===== src/rtl/screen_pkg.sv =====
// screen_pkg: shared definitions for the screen_* blocks.
// Provides the state and mode encodings, the RGB444 width, the bus widths,
// the pattern select helper and the SCREEN_WDATA framebuffer packing macro.
// DISP_ADDR_WIDTH may be predefined by the display build; it defaults to 17 bits.
`ifndef SCREEN_PKG_SV
`define SCREEN_PKG_SV

`ifndef DISP_ADDR_WIDTH
`define DISP_ADDR_WIDTH 17
`endif

// Framebuffer word: RGB444 colour in the low bits, upper bits zero
`define SCREEN_WDATA(c) {20'b0, (c)}

package screen_pkg;

    localparam int unsigned RGB_W   = 12;
    localparam int unsigned WDATA_W = 32;
    localparam int unsigned ADDR_W  = `DISP_ADDR_WIDTH;
    localparam int unsigned KEY_W   = 26;

    typedef enum logic [2:0] {
        IDLE         = 3'd0,
        FILL         = 3'd1,
        WAIT_RELEASE = 3'd2,
        WAIT_PRESS   = 3'd3,
        DONE         = 3'd4
    } state_e;

    typedef enum logic [1:0] {
        MODE_SOLID = 2'd0,
        MODE_VBAR  = 2'd1,
        MODE_HBAR  = 2'd2,
        MODE_CHECK = 2'd3
    } mode_e;

    // 0 selects the primary colour, 1 the secondary colour
    function automatic logic pattern_sel(input mode_e m, input logic px, input logic py);
        logic sel;
        sel = 1'b0;
        unique case (m)
            MODE_SOLID: sel = 1'b0;
            MODE_VBAR:  sel = px;
            MODE_HBAR:  sel = py;
            MODE_CHECK: sel = px ^ py;
        endcase
        return sel;
    endfunction

endpackage

`endif


===== src/rtl/screen_pattern_if.sv =====
// screen_pattern_if: sequencer/framebuffer side of screen_pattern.
// master: drives start, mode, key_status, fb_ready; observes fb_we, fb_addr,
//         fb_wdata, busy, screen_done.
// slave:  the pattern block itself (mirror of master).
interface screen_pattern_if;
    import screen_pkg::*;

    logic                 start;
    logic [1:0]           mode;
    logic [KEY_W-1:0]     key_status;
    logic                 fb_ready;
    logic                 fb_we;
    logic [ADDR_W-1:0]    fb_addr;
    logic [WDATA_W-1:0]   fb_wdata;
    logic                 busy;
    logic                 screen_done;

    modport master (
        output start, mode, key_status, fb_ready,
        input  fb_we, fb_addr, fb_wdata, busy, screen_done
    );

    modport slave (
        input  start, mode, key_status, fb_ready,
        output fb_we, fb_addr, fb_wdata, busy, screen_done
    );

endinterface


===== src/rtl/screen_key_gate.sv =====
// screen_key_gate: release-then-press detector for the "press any key" screens.
// Ports: clk, reset (async, active-high); in_release / in_press flag the caller's
// wait states; key_status is one bit per key (1 = pressed).
// to_press_c: all keys released while waiting for release.
// to_done_c:  a key pressed while waiting for a press, or the wait timed out.
// Optional: SCREEN_PATTERN_TIMEOUT_EN adds a wait-cycle counter that forces
// to_done_c when it reaches TIMEOUT-1; without it only a key press completes.
module screen_key_gate
    import screen_pkg::*;
#(
    parameter int unsigned TIMEOUT = 50_000_000
) (
    input  logic             clk,
    input  logic             reset,
    input  logic             in_release,
    input  logic             in_press,
    input  logic [KEY_W-1:0] key_status,
    output logic             to_press_c,
    output logic             to_done_c
);

    logic timeout_c;

`ifdef SCREEN_PATTERN_TIMEOUT_EN
    localparam int unsigned CNT_W = $clog2(TIMEOUT + 1);

    logic [CNT_W-1:0] cnt_q, cnt_d;
    logic             run_c;

    // Counter is zero whenever outside the wait states, so entry starts at 0
    assign run_c     = in_release | in_press;
    assign timeout_c = run_c && (cnt_q == CNT_W'(TIMEOUT - 1));

    always_comb begin
        cnt_d = '0;
        if (run_c) begin
            cnt_d = cnt_q + CNT_W'(1);
        end
    end

    always_ff @(posedge clk or posedge reset) begin
        if (reset) begin
            cnt_q <= '0;
        end else begin
            cnt_q <= cnt_d;
        end
    end
`else
    logic unused_c;

    assign timeout_c = 1'b0;
    assign unused_c  = ^{clk, reset, (TIMEOUT == 32'd0)};
`endif

    assign to_press_c = in_release && (key_status == '0);
    assign to_done_c  = (in_press && (|key_status)) || timeout_c;

endmodule


===== src/rtl/screen_pattern.sv =====
// screen_pattern: fills the framebuffer with a two-colour pattern (solid,
// vertical bars, horizontal bars, checkerboard), then waits for a clean key
// press (all released, then any pressed) and holds screen_done.
// Ports: clk; reset (async, active-high); bus (screen_pattern_if.slave) carrying
// start/mode/key_status/fb_ready in and fb_we/fb_addr/fb_wdata/busy/screen_done out.
// Optional: SCREEN_PATTERN_TIMEOUT_EN enables the TIMEOUT auto-done in screen_key_gate.
module screen_pattern
    import screen_pkg::*;
#(
    parameter int unsigned      H_RES    = 320,
    parameter int unsigned      V_RES    = 240,
    parameter logic [RGB_W-1:0] COLOUR_A = 12'hFF0,
    parameter logic [RGB_W-1:0] COLOUR_B = 12'h00F,
    parameter int unsigned      BAR_W    = 16,
    parameter int unsigned      BAR_H    = 16,
    parameter int unsigned      TIMEOUT  = 50_000_000
) (
    input  logic            clk,
    input  logic            reset,
    screen_pattern_if.slave bus
);

    localparam int unsigned X_W  = $clog2(H_RES + 1);
    localparam int unsigned Y_W  = $clog2(V_RES + 1);
    localparam int unsigned CX_W = $clog2(BAR_W + 1);
    localparam int unsigned CY_W = $clog2(BAR_H + 1);

    state_e             state_q, state_d;
    mode_e              mode_q, mode_d;
    logic [X_W-1:0]     x_q, x_d, x_n;
    logic [Y_W-1:0]     y_q, y_d, y_n;
    logic [CX_W-1:0]    cx_q, cx_d, cx_n;
    logic [CY_W-1:0]    cy_q, cy_d, cy_n;
    logic               px_q, px_d, px_n;
    logic               py_q, py_d, py_n;
    logic               fb_we_q, fb_we_d;
    logic [ADDR_W-1:0]  addr_q, addr_d;
    logic [RGB_W-1:0]   col_q, col_d;
    logic               busy_q, busy_d;
    logic               done_q, done_d;
    logic               start_fill_c, accept_c, last_px_c;
    logic               to_press_c, to_done_c;

    screen_key_gate #(
        .TIMEOUT (TIMEOUT)
    ) u_key_gate (
        .clk        (clk),
        .reset      (reset),
        .in_release (state_q == WAIT_RELEASE),
        .in_press   (state_q == WAIT_PRESS),
        .key_status (bus.key_status),
        .to_press_c (to_press_c),
        .to_done_c  (to_done_c)
    );

    // Scan position and cell phase after the current pixel is accepted
    always_comb begin
        x_n  = x_q + X_W'(1);
        y_n  = y_q;
        cx_n = cx_q + CX_W'(1);
        cy_n = cy_q;
        px_n = px_q;
        py_n = py_q;
        if (x_q == X_W'(H_RES - 1)) begin
            // Line start: bar phase restarts, truncating any partial last cell
            x_n  = '0;
            cx_n = '0;
            px_n = 1'b0;
            y_n  = y_q + Y_W'(1);
            if (cy_q == CY_W'(BAR_H - 1)) begin
                cy_n = '0;
                py_n = ~py_q;
            end else begin
                cy_n = cy_q + CY_W'(1);
            end
        end else if (cx_q == CX_W'(BAR_W - 1)) begin
            cx_n = '0;
            px_n = ~px_q;
        end
    end

    assign start_fill_c = bus.start && (state_q != FILL);
    assign accept_c     = fb_we_q && bus.fb_ready;
    assign last_px_c    = (x_q == X_W'(H_RES - 1)) && (y_q == Y_W'(V_RES - 1));

    // Next-state and registered-output logic
    always_comb begin
        state_d = state_q;
        mode_d  = mode_q;
        x_d     = x_q;
        y_d     = y_q;
        cx_d    = cx_q;
        cy_d    = cy_q;
        px_d    = px_q;
        py_d    = py_q;
        fb_we_d = fb_we_q;
        addr_d  = addr_q;
        col_d   = col_q;
        busy_d  = busy_q;
        done_d  = done_q;

        unique case (state_q)
            IDLE: begin
            end
            FILL: begin
                if (accept_c) begin
                    if (last_px_c) begin
                        fb_we_d = 1'b0;
                        busy_d  = 1'b0;
                        state_d = WAIT_RELEASE;
                    end else begin
                        x_d    = x_n;
                        y_d    = y_n;
                        cx_d   = cx_n;
                        cy_d   = cy_n;
                        px_d   = px_n;
                        py_d   = py_n;
                        addr_d = addr_q + ADDR_W'(1);
                        col_d  = pattern_sel(mode_q, px_n, py_n) ? COLOUR_B : COLOUR_A;
                    end
                end
            end
            WAIT_RELEASE: begin
                if (to_done_c) begin
                    state_d = DONE;
                    done_d  = 1'b1;
                end else if (to_press_c) begin
                    state_d = WAIT_PRESS;
                end
            end
            WAIT_PRESS: begin
                if (to_done_c) begin
                    state_d = DONE;
                    done_d  = 1'b1;
                end
            end
            DONE: begin
            end
            default: begin
                state_d = IDLE;
                fb_we_d = 1'b0;
                busy_d  = 1'b0;
                done_d  = 1'b0;
            end
        endcase

        // A new fill overrides any wait or key outcome in the same cycle
        if (start_fill_c) begin
            state_d = FILL;
            mode_d  = mode_e'(bus.mode);
            x_d     = '0;
            y_d     = '0;
            cx_d    = '0;
            cy_d    = '0;
            px_d    = 1'b0;
            py_d    = 1'b0;
            addr_d  = '0;
            col_d   = COLOUR_A;
            fb_we_d = 1'b1;
            busy_d  = 1'b1;
            done_d  = 1'b0;
        end
    end

    always_ff @(posedge clk or posedge reset) begin
        if (reset) begin
            state_q <= IDLE;
            mode_q  <= MODE_SOLID;
            x_q     <= '0;
            y_q     <= '0;
            cx_q    <= '0;
            cy_q    <= '0;
            px_q    <= 1'b0;
            py_q    <= 1'b0;
            fb_we_q <= 1'b0;
            addr_q  <= '0;
            col_q   <= '0;
            busy_q  <= 1'b0;
            done_q  <= 1'b0;
        end else begin
            state_q <= state_d;
            mode_q  <= mode_d;
            x_q     <= x_d;
            y_q     <= y_d;
            cx_q    <= cx_d;
            cy_q    <= cy_d;
            px_q    <= px_d;
            py_q    <= py_d;
            fb_we_q <= fb_we_d;
            addr_q  <= addr_d;
            col_q   <= col_d;
            busy_q  <= busy_d;
            done_q  <= done_d;
        end
    end

    assign bus.fb_we       = fb_we_q;
    assign bus.fb_addr     = addr_q;
    assign bus.fb_wdata    = `SCREEN_WDATA(col_q);
    assign bus.busy        = busy_q;
    assign bus.screen_done = done_q;

endmodule


===== src/flat_wrapper.sv =====
// flat-port wrapper written by rule: the top's interface ports become plain ports
module screen_pattern_flat import screen_pkg::*;
#(
    parameter int unsigned      H_RES    = 320,
    parameter int unsigned      V_RES    = 240,
    parameter logic [RGB_W-1:0] COLOUR_A = 12'hFF0,
    parameter logic [RGB_W-1:0] COLOUR_B = 12'h00F,
    parameter int unsigned      BAR_W    = 16,
    parameter int unsigned      BAR_H    = 16,
    parameter int unsigned      TIMEOUT  = 50_000_000
)
  (clk, reset, bus_start, bus_mode, bus_key_status, bus_fb_ready, bus_fb_we, bus_fb_addr, bus_fb_wdata, bus_busy, bus_screen_done);
  screen_pattern_if bus_i ();
  input  logic clk;
  input  logic reset;
  input wire logic [$bits(bus_i.start)-1:0] bus_start;
  input wire logic [$bits(bus_i.mode)-1:0] bus_mode;
  input wire logic [$bits(bus_i.key_status)-1:0] bus_key_status;
  input wire logic [$bits(bus_i.fb_ready)-1:0] bus_fb_ready;
  output wire logic [$bits(bus_i.fb_we)-1:0] bus_fb_we;
  output wire logic [$bits(bus_i.fb_addr)-1:0] bus_fb_addr;
  output wire logic [$bits(bus_i.fb_wdata)-1:0] bus_fb_wdata;
  output wire logic [$bits(bus_i.busy)-1:0] bus_busy;
  output wire logic [$bits(bus_i.screen_done)-1:0] bus_screen_done;
  assign bus_i.start = bus_start;
  assign bus_i.mode = bus_mode;
  assign bus_i.key_status = bus_key_status;
  assign bus_i.fb_ready = bus_fb_ready;
  assign bus_fb_we = bus_i.fb_we;
  assign bus_fb_addr = bus_i.fb_addr;
  assign bus_fb_wdata = bus_i.fb_wdata;
  assign bus_busy = bus_i.busy;
  assign bus_screen_done = bus_i.screen_done;
  screen_pattern #(.H_RES(H_RES), .V_RES(V_RES), .COLOUR_A(COLOUR_A), .COLOUR_B(COLOUR_B), .BAR_W(BAR_W), .BAR_H(BAR_H), .TIMEOUT(TIMEOUT)) u_core (.clk(clk), .reset(reset), .bus(bus_i));
endmodule

===== config.mk =====
export PLATFORM = asap7
export DESIGN_NAME = screen_pattern_flat
export DESIGN_NICKNAME = d
export VERILOG_FILES = /design/src/rtl/screen_pkg.sv /design/src/rtl/screen_pattern_if.sv /design/src/rtl/screen_key_gate.sv /design/src/rtl/screen_pattern.sv /design/src/flat_wrapper.sv
export SDC_FILE = /design/constraint.sdc
export NUM_CORES = 1
export LEC_CHECK = 0
export BUFFER_PORTS_ARGS = -buffer_cell BUFx2_ASAP7_75t_R
export CORE_ASPECT_RATIO = 1.75
export CORE_MARGIN = 0.75
export CORE_UTILIZATION = 60
export CORNER = BC
export CTS_CLUSTER_SIZE = 28
export DETAILED_ROUTE_END_ITERATION = 10
export PLACE_DENSITY = 0.88
export RECOVER_POWER = 50
export SKIP_LAST_GASP = 1
export SLEW_MARGIN = 20
export SYNTH_ARGS = -nofsm -noshare
export SYNTH_HDL_FRONTEND = slang
export SYNTH_SLANG_ARGS = --single-unit

===== constraint.sdc =====
# times in ps, capacitances in fF
create_clock -name clk -period 385 [get_ports clk]
set_input_delay 38.5 -clock clk [delete_from_list [all_inputs] [get_ports clk]]
set_output_delay 38.5 -clock clk [all_outputs]
set_load 10 [all_outputs]

==> results of run 1 <==
[placed cells by master, fill, tap and decap left out, drive strengths merged, types with 2 or more instances in the layout]
master     instances
AO21              21
AND4               5
AND5               2
OAI21             12
TIELO             20
NAND2             12
AND3              21
OA21              11
OR3               22
OR2                6
BUF               73
AOI21              5
XNOR2             13
DFFASRHQN         55
OA211              3
XOR2               5
TIEHI             55
OA31               2
INV               40
OR4               19
AND2              25
NOR3               4
OR5                7
NOR2               6
AO32               4
[worst max-delay path, delay by kind of cell (launching register included)]
kind                      cells  cell delay (ps)
xor gates and xnor gates      1               26
and+or+nand+nor               2               51
buffers and inverters         2               57
DFF                           1               56
AOI/OAI and AO/OA             2               72
[routing by layer]
layer	vias to the layer above	routed length [µm]	global-route usage
M4	46	81	0.0358
M5	0	31	0.0318
M6	0	0	0
M7	-	0	0
M1	1276	-	-
M3	212	479	0.230
M2	1808	255	0.184
[cells by family (layout without fill, tap and decap cells)]
group | count (synthesis) | in the layout | synth area share
buffers and inverters | 85 | 113 | 0.112
XOR/XNOR | 18 | 18 | 0.0610
other | 2 | 75 | 0.00182
flip-flops | 55 | 55 | 0.434
AND/OR/NAND/NOR | 129 | 129 | 0.255
AO/OA/AOI/OAI | 60 | 60 | 0.136
[flip-flops by register name, summed over array words and instances (netlist names)]
name / count
u_core.cy_q: 5
u_core.cx_q: 5
u_core.bus.fb_addr: 17
u_core.mode_q: 2
u_core.col_q: 2
u_core.py_q: 1
u_core.bus.fb_we: 1
u_core.y_q: 8
u_core.bus.screen_done: 1
u_core.px_q: 1
u_core.x_q: 9
u_core.state_q: 3
[area by class of cell]
cell class	count	area, µm²
flip-flops and latches	55	20.8
multi-input cells	207	21.7
repair buffers	66	4.83
inverters	39	1.71
well taps	86	2.51
fillers	446	22.6
clock buffers	7	0.816
tie cells	75	3.28
clock inverters	1	0.0875
[power by group through the flow]
stage	Clock [mW]	Combinational (mW)	Sequential, mW
after floorplan	0	0.220	0.188
after global placement	0	0.210	0.202
after detailed placement	0	0.212	0.203
after CTS	0.124	0.213	0.199
after global routing	0.129	0.220	0.201
final	0.122	0.212	0.199
[final timing paths]
check	from	to	slack [ps]
min in group asynchronous	reset	u_core.col_q[3]$_DFFE_PP0P_	46
max in group asynchronous	reset	u_core.y_q[7]$_DFFE_PP0P_	305
min	bus_mode[1]	u_core.mode_q[1]$_DFFE_PP0P_	7
max	u_core.state_q[0]$_DFFE_PP0P_	u_core.y_q[7]$_DFFE_PP0P_	103
min reg2reg	u_core.y_q[3]$_DFFE_PP0P_	u_core.y_q[3]$_DFFE_PP0P_	40
max reg2reg	u_core.state_q[0]$_DFFE_PP0P_	u_core.y_q[7]$_DFFE_PP0P_	103
==> impl_results.md, run 1 <==
* Hold Path Stages at 2
* Arrival time of the worst setup path at 314 ps
* Leading post-synthesis cells by instance count: 55 x DFFASRHQNx1, 39 x BUFx2, 39 x INVx1
* Horizontal extent of the die at 8.26 µm
* Area added between synthesis and finish at 16.2%
* Number of setup violations in the final report at 0
* Hold_ws at 6.59 ps
* Count of H-tree levels built during CTS at 2
* Portion of the post-synthesis area used by sequential elements at 0.434
* Yosys cell types at 34
* First-pass detailed-route iteration total at 4
* Diode insertion count for antenna repair at 0
* Switching power at 232 µW
* Post-cts sizing count at 0
* Clock network fraction of design power at 0.230
* Overflow left after global routing at 0
* Switching power share of the total at 0.436
* Final net count at 481
* Yosys top cell area share at 0.434
* Dpl cells at 528
* Final wirelength at 847 µm
* Fmax achieved at 3550 MHz
* Combinational share of power at 0.398
* Normalized max-slew margin at 0.435
* Largest area contributor in the netlist: DFFASRHQNx1
* Summed instance area of the synthesized netlist at 48.0 µm²
* Data required time at the worst endpoint at 417 ps
* Post-detailed-route via-to-cell ratio at 6.24
* Proportion of layout cells with a drive suffix above 1 at 0.307
* Maximum number of pins on one net before global-route repair at 56
* Hold Violations, Final at 0
* Wire length of the first global-routing pass at 1.43 mm
* Fin util at 0.712
* Slew @ Worst Pin at 181 ps
* PD cells at 9560 nW/µm²
* Vertical die dimension at 13.3 µm
* Gpl congestion at 0.567
* Worst setup SP type: flip-flop
* Slowest cell on the critical path: DFFASRHQNx1
* Core Footprint at 78.4 µm²
* Area contributors post-synth: DFFASRHQNx1 43%, BUFx2 5.9%, AND2x2 4.4%
* Number of cell rows at 43
* Outcome: complete, no violations
* Die area at 110 µm²
* Minimum clock period at 282 ps
* Largest vdd supply drop at 0.00470 V
* Unrepaired setup endpoints after global routing: false
* Clock latency on the worst-skew pair at 45 ps
* Type of the most critical hold path: in -> reg
* Final instance count without filler cells at 536
* Number of violations of the max-capacitance limit at 0
* Async set-or-reset flop fraction in the synthesized netlist at 1.00
* Kind of critical path: reg -> reg
* Smallest setup slack after layout at 103 ps
* Flop pwr share at 0.372
* Violation count after the first detailed-route iteration at 84
* HPWL after DPL at 658 µm
* Synth Instances at 349
* Cell area after placement at 54.9 µm²
* Share of the clock period used by the worst path at 0.733
* Number of hold buffers added after cts at 0
* Clock tree skew after final layout at 3.05 ps
* Post-detailed-route wirelength per cell at 1.58 µm
* CP cell instances: INVx1 -> AO21x1 -> BUFx2 -> OA31x2 -> OR5x1 -> XOR2x2 -> AND2x4
* Buffers on Ports at 63
* Top fanout value on the critical path at 22
* Total global routing track utilization at 0.0998
* Kind of end point of the critical path: flip-flop
* P_int at 301 µW
* Number of buffers on the longest clock path at 2
* Setup tns final at 0 ps
* Total leakage power at 26.2 nW
* Sinks on Clock Net at 55
* Fin area at 55.8 µm²
* Max-slew violations at 0
* Overall Power at 533 µW
* Num CTS Buffers at 5
* Count of warnings emitted by yosys at 1
* Number of global-route vias before repair at 3308
* Effective utilization at floorplan at 0.613
* Synth Area per Inst at 0.138 µm²
* Post-synthesis register bit count at 55
* Antenna viol nets, final at 0
* Ports placed on the boundary at 84
* DRC viols at 0
* Number of cells traversed by the worst register-to-register path at 7
* Primary flip-flop cell chosen by synthesis mapping: DFFASRHQNx1
* Clock root buffer: BUFx4
* Total number of vias at 3342
* Largest stage delay, worst path at 56 ps
* CTS tree: built
* CTS clk-pin slew, worst paths at 22 ps
* Count leader, synth: DFFASRHQNx1
* Post CTS Setup Buffer Count at 0
* Worst slack after detailed placement at 116 ps
(Power assumes the default switching activity.)
==> run 2, diff against run 1 <==
ABC_AREA = 1   (was not set)
CORE_UTILIZATION = 52   (was 60)
PLACE_DENSITY = 0.79   (was 0.88)
clock period = 250 ps   (was 385 ps; I/O delays follow)
==> run 2 against run 1 <==
Net effect:
- first-iteration DRC count grew 11%
- sequential power increased by 78%
- synthesized area grew 24%
- design area is 26% higher
- fmax grew 17%
- critical path type unchanged
==> impl_results.md, run 2 <==
* Post CTS Setup Buffer Count at 0
* First-pass detailed-route iteration total at 2
* Count of H-tree levels built during CTS at 2
* CTS clk-pin slew, worst paths at 23 ps
* Antenna viol nets, final at 0
* Proportion of layout cells with a drive suffix above 1 at 0.258
* Portion of the post-synthesis area used by sequential elements at 0.350
* Gpl congestion at 0.541
* Post-detailed-route wirelength per cell at 1.61 µm
* Maximum number of pins on one net before global-route repair at 56
* Vertical die dimension at 15.7 µm
* Minimum clock period at 241 ps
* Most used cells in the layout excluding fill and tap cells: 70 x NAND2x1, 69 x BUFx2, 68 x NOR2x1, 58 x INVx1
* Final net count at 621
* Worst setup SP type: flip-flop
* Number of violations of the max-capacitance limit at 0
* Effective utilization at floorplan at 0.528
* Violation count after the first detailed-route iteration at 93
* Total leakage power at 35.3 nW
* Overflow left after global routing at 0
* Unrepaired setup endpoints after global routing: false
* Num CTS Buffers at 5
* Max-slew violations at 0
* Primary flip-flop cell chosen by synthesis mapping: DFFASRHQNx1
* Setup tns final at 0 ps
* Synth Area per Inst at 0.128 µm²
* Hold Violations, Final at 0
* Ports placed on the boundary at 84
* Data required time at the worst endpoint at 281 ps
* Most common cell after layout, fill and taps aside: NAND2x1
* Yosys cell types at 31
* DRC viols at 0
* Post-cts sizing count at 0
* Sinks on Clock Net at 55
* Async set-or-reset flop fraction in the synthesized netlist at 1.00
* Kind of end point of the critical path: flip-flop
* Number of setup violations in the final report at 0
* Area contributors post-synth: DFFASRHQNx1 35%, NAND2x1 10%, NOR2x1 10%
* Total global routing track utilization at 0.0943
* Summed instance area of the synthesized netlist at 59.6 µm²
* Normalized max-slew margin at 0.402
* Slew @ Worst Pin at 191 ps
* Fin util at 0.622
* Synth Instances at 465
* Post-detailed-route via-to-cell ratio at 5.88
* Clock root buffer: BUFx4
* Kind of critical path: reg -> reg
* Area added between synthesis and finish at 17.8%
* Max FFs per register at 17
* Wire length of the first global-routing pass at 1.81 mm
* CTS tree: built
* Number of cell rows at 52
* Clock tree skew after final layout at 3.38 ps
* Count leader, synth: NAND2x1
* Arrival time of the worst setup path at 272 ps
* Type of the most critical hold path: in -> reg
* Number of buffers on the longest clock path at 2
* Horizontal extent of the die at 9.60 µm
* Share of the clock period used by the worst path at 0.964
* Die area at 150 µm²
* Final wirelength at 1.12 mm
* Fmax achieved at 4150 MHz
* Post-synthesis register bit count at 55
* Top fanout value on the critical path at 13
* Core Footprint at 113 µm²
* Count of warnings emitted by yosys at 1
* Total number of vias at 4083
* Largest area contributor in the netlist: DFFASRHQNx1
* Largest vdd supply drop at 0.00563 V
* PD cells at 17300 nW/µm²
* Buffers on Ports at 63
* Yosys top cell area share at 0.350
* Outcome: complete, no violations
* Diode insertion count for antenna repair at 0
* Number of global-route vias before repair at 4049
* HPWL after DPL at 910 µm
* Clock latency on the worst-skew pair at 45 ps
* Leading post-synthesis cells by instance count: 70 x NAND2x1, 68 x NOR2x1, 58 x INVx1
run 2: final cells by class:
| type | count | area, µm² |
|---|---|---|
| sequential | 55 | 20.8 |
| tie | 75 | 3.28 |
| inverter | 58 | 2.54 |
| clock buffer | 8 | 0.889 |
| multi-input combinational | 308 | 32.9 |
| tap | 104 | 3.03 |
| fill | 665 | 42.7 |
| timing repair buffer | 86 | 6.72 |
run 2: logic make-up (layout without fill, tap and decap cells):
logic type | Yosys count | after routing | synth area share
AND/OR/NAND/NOR | 203 | 203 | 0.332
buffers and inverters | 100 | 152 | 0.0966
AO/OA/AOI/OAI | 82 | 82 | 0.159
flip-flops | 55 | 55 | 0.350
XOR/XNOR | 23 | 23 | 0.0619
other | 2 | 75 | 0.00147
run 2: worst paths after layout:
path / from / endpoint / cells after the start / slack, ps
worst max-delay path: u_core.state_q[0]$_DFFE_PP0P_ / u_core.cx_q[3]$_DFFE_PP0P_ / 10 / 9
worst min-delay path: bus_mode[0] / u_core.mode_q[0]$_DFFE_PP0P_ / 3 / 3
worst max register to register: u_core.state_q[0]$_DFFE_PP0P_ / u_core.cx_q[3]$_DFFE_PP0P_ / 10 / 9
worst min register to register: u_core.bus.fb_addr[7]$_DFFE_PP0P_ / u_core.bus.fb_addr[7]$_DFFE_PP0P_ / 1 / 40
max in group asynchronous: reset / u_core.y_q[0]$_DFFE_PP0P_ / 4 / 165
min in group asynchronous: reset / u_core.bus.fb_addr[16]$_DFFE_PP0P_ / 4 / 40
run 2: metal layers:
metal	part of all wire	vias to the layer above	GRT usage	routed length, µm
M7	0	-	0	0
M6	0	0	0	0
M5	0.030	0	0.0265	34
M4	0.076	28	0.0230	85
M3	0.59	195	0.229	660
M2	0.30	2251	0.171	335
M1	-	1609	-	-
run 2: critical path, cell delays in order, from the launching register on:
cell and delay, ps:
DFFASRHQNx1 51, INVx1 16, NAND3x1 17, NOR2x1 14, INVx1 14, BUFx3 23
AO21x1 25, NAND2x2 25, BUFx6f 22, NAND2x1 9, OAI21x1 6
run 2: timing repair:
action                     CTS  global route
hold endpoints to repair     2             7
hold buffers                 2             1
setup endpoints to repair    0             0
run 2: power breakdown:
group / leakage (nW) / internal, mW / switching (mW)
logic: 28.9 / 0.230 / 0.443
clock network: 0.696 / 0.0855 / 0.103
registers: 5.68 / 0.292 / 0.0634
run 2: metrics by stage:
stage               hold WS [ps]  instance area, µm²  setup slack, ps  std cells  total power [mW]
floorplan                   27.9                62.8             3.26        538             0.926
finish                      2.83                70.2             9.07        694              1.22
CTS                         1.10                70.2             11.0        693              1.22
global placement            38.8                69.2             19.8        683              1.02
global route                1.82                70.2            0.362        694              1.26
detailed placement          39.6                69.2             15.3        683              1.03
==> run 3, diff against run 2 <==
ABC_AREA = not set   (was 1)
CORE_UTILIZATION = 50   (was 52)
PLACE_DENSITY = 0.78   (was 0.79)
==> run 3 against run 2 <==
Net effect:
- sequential share of layout area up 6.6 points
- first-iteration DRC count shrank 55%
- utilization is 0.90 points lower
- clock skew up 0.82 ps
- sequential cell count did not move
- fmax about the same
- die area shrank 14%
- cell count decreased by 19%
- wire length shrank 20%
- largest cell class unchanged
- sequential power shrank 20%
- count of clock-buffer cells in the layout down 1
- clock power about the same
==> impl_results.md, run 3 (same netlist as run 1, synthesis figures left out) <==
* Clock root buffer: BUFx4
* Count of H-tree levels built during CTS at 2
* Kind of end point of the critical path: flip-flop
* CP bufs+invs at 0
* Effective utilization at floorplan at 0.512
* Hold Path Stages at 3
* Violation count after the first detailed-route iteration at 42
* Buffers on Ports at 63
* Unrepaired setup endpoints after global routing: false
* Most common cell after layout, fill and taps aside: BUFx2
* Worst setup slack for register-to-register paths at 9 ps
* Number of buffers on the longest clock path at 2
* Diode insertion count for antenna repair at 0
* M3 Routed Length at 513 µm
* Post-detailed-route wirelength per cell at 1.60 µm
* Max-slew violations at 0
* Data required time at the worst endpoint at 283 ps
* Vertical die dimension at 14.5 µm
* Post-cts sizing count at 0
* Final net count at 497
* Final wirelength at 895 µm
* Detailed-routed wire length on M4 at 71 µm
* Number of hold buffers added after cts at 1
* Post CTS Setup Buffer Count at 0
* Minimum clock period at 241 ps
* Share of the clock period used by the worst path at 0.964
* Die area at 129 µm²
* Num CTS Buffers at 5
* Total leakage power at 28.3 nW
* Largest stage delay, worst path at 56 ps
* Top fanout value on the critical path at 10
* Most used cells in the layout excluding fill and tap cells: 67 x BUFx2, 55 x DFFASRHQNx1, 55 x TIEHIx1, 39 x INVx1, 24 x AND2x2
* Number of setup violations in the final report at 0
* Setup tns final at 0 ps
* Number of cells traversed by the worst register-to-register path at 6
* CTS tree: built
* CTS clk-pin slew, worst paths at 22 ps
* Overflow left after global routing at 0
* Horizontal extent of the die at 8.91 µm
* Slew @ Worst Pin at 196 ps
* Fmax achieved at 4150 MHz
* Kind of cell with the highest combined delay on the critical path: simple AND/OR/NAND/NOR gates
* DRC viols at 0
* Proportion of layout cells with a drive suffix above 1 at 0.330
* Crit path launch: u_core.x_q[2]$_DFFE_PP0P_
* Worst flop-to-flop path startpoint: u_core.x_q[2]$_DFFE_PP0P_
* PD cells at 14900 nW/µm²
* Antenna viol nets, final at 0
* Maximum number of pins on one net before global-route repair at 56
* Arrival time of the worst setup path at 274 ps
* Total number of vias at 3416
* Area added between synthesis and finish at 19.8%
* Smallest setup slack after layout at 8.98 ps
* HPWL after DPL at 687 µm
* Type of the most critical hold path: in -> reg
* Worst slack after detailed placement at 13.3 ps
* Ports placed on the boundary at 84
* Worst setup SP type: flip-flop
* Clock latency on the worst-skew pair at 45 ps
* CP cell instances: OR3x1 -> OR5x1 -> OA31x2 -> OR5x1 -> XOR2x2 -> AND2x4
* Instance count on the critical path at 6
* Gpl congestion at 0.534
* Outcome: complete, no violations
* Normalized max-slew margin at 0.388
* Clock tree skew after final layout at 4.21 ps
* Post-detailed-route via-to-cell ratio at 6.10
* Crit path top cell by count: OR5x1
* Largest vdd supply drop at 0.00485 V
* M2 wire length at 276 µm
* Number of cell rows at 47
* Hold wc startpoint: bus_mode[0]
* Number of global-route vias before repair at 3357
* Slowest cell on the critical path: DFFASRHQNx1
* Core Footprint at 93.9 µm²
* Max FFs per register at 17
* Wire length of the first global-routing pass at 1.46 mm
* Sinks on Clock Net at 55
* Total global routing track utilization at 0.0872
* Kind of critical path: reg -> reg
* Number of violations of the max-capacitance limit at 0
* First-pass detailed-route iteration total at 4
* Hold Violations, Final at 0
==> run 3: power by group <==
part           leakage [nW]  total, mW  switching, mW  internal, mW
sequential             5.62      0.285         0.0315         0.254
combinational          22.0      0.381          0.229         0.152
clock                 0.718      0.190          0.107        0.0831
total                  28.3      0.856          0.367         0.489
==> run 3: final timing paths <==
check,to
max,u_core.y_q[7]$_DFFE_PP0P_
min,u_core.mode_q[0]$_DFFE_PP0P_
max reg2reg,u_core.y_q[7]$_DFFE_PP0P_
min reg2reg,u_core.y_q[3]$_DFFE_PP0P_
max in group asynchronous,u_core.y_q[5]$_DFFE_PP0P_
min in group asynchronous,u_core.bus.fb_addr[6]$_DFFE_PP0P_
==> run 3: final cells by class <==
type | count | area [µm²]
sequential | 55 | 20.8
tap | 94 | 2.74
timing repair buffer | 82 | 6.33
fill | 532 | 36.3
inverter | 39 | 1.71
multi-input combinational | 207 | 21.7
clock buffer | 7 | 0.816
clock inverter | 1 | 0.0875
tie | 75 | 3.28
==> run 3: through the flow <==
stage	std cells	util	total power [mW]	area, µm²	hold WS [ps]
floorplan	422	-	0.629	51.2	29.9
global placement	551	0.603	0.668	56.6	39.1
detailed placement	551	0.603	0.673	56.6	39.4
CTS	560	0.614	0.859	57.6	2.71
global route	560	0.613	0.883	57.5	1.94
finish	560	0.613	0.856	57.5	3.59
==> run 3: per-layer routing <==
| layer | GRT usage | vias to the layer above | part of all wire |
|---|---|---|---|
| M4 | 0.0273 | 40 | 0.079 |
| M1 | - | 1307 | - |
| M5 | 0.0261 | 0 | 0.036 |
| M6 | 0 | 0 | 0 |
| M3 | 0.208 | 203 | 0.57 |
| M2 | 0.158 | 1866 | 0.31 |
| M7 | 0 | - | 0 |
==> run 3: worst reg2reg max path, stage by stage, from the launching register on <==
cell,delay [ps]
DFFASRHQNx1,56
OR3x1,28
OR5x1,38
OA31x2,30
OR5x1,39
XOR2x2,26
AND2x4,13
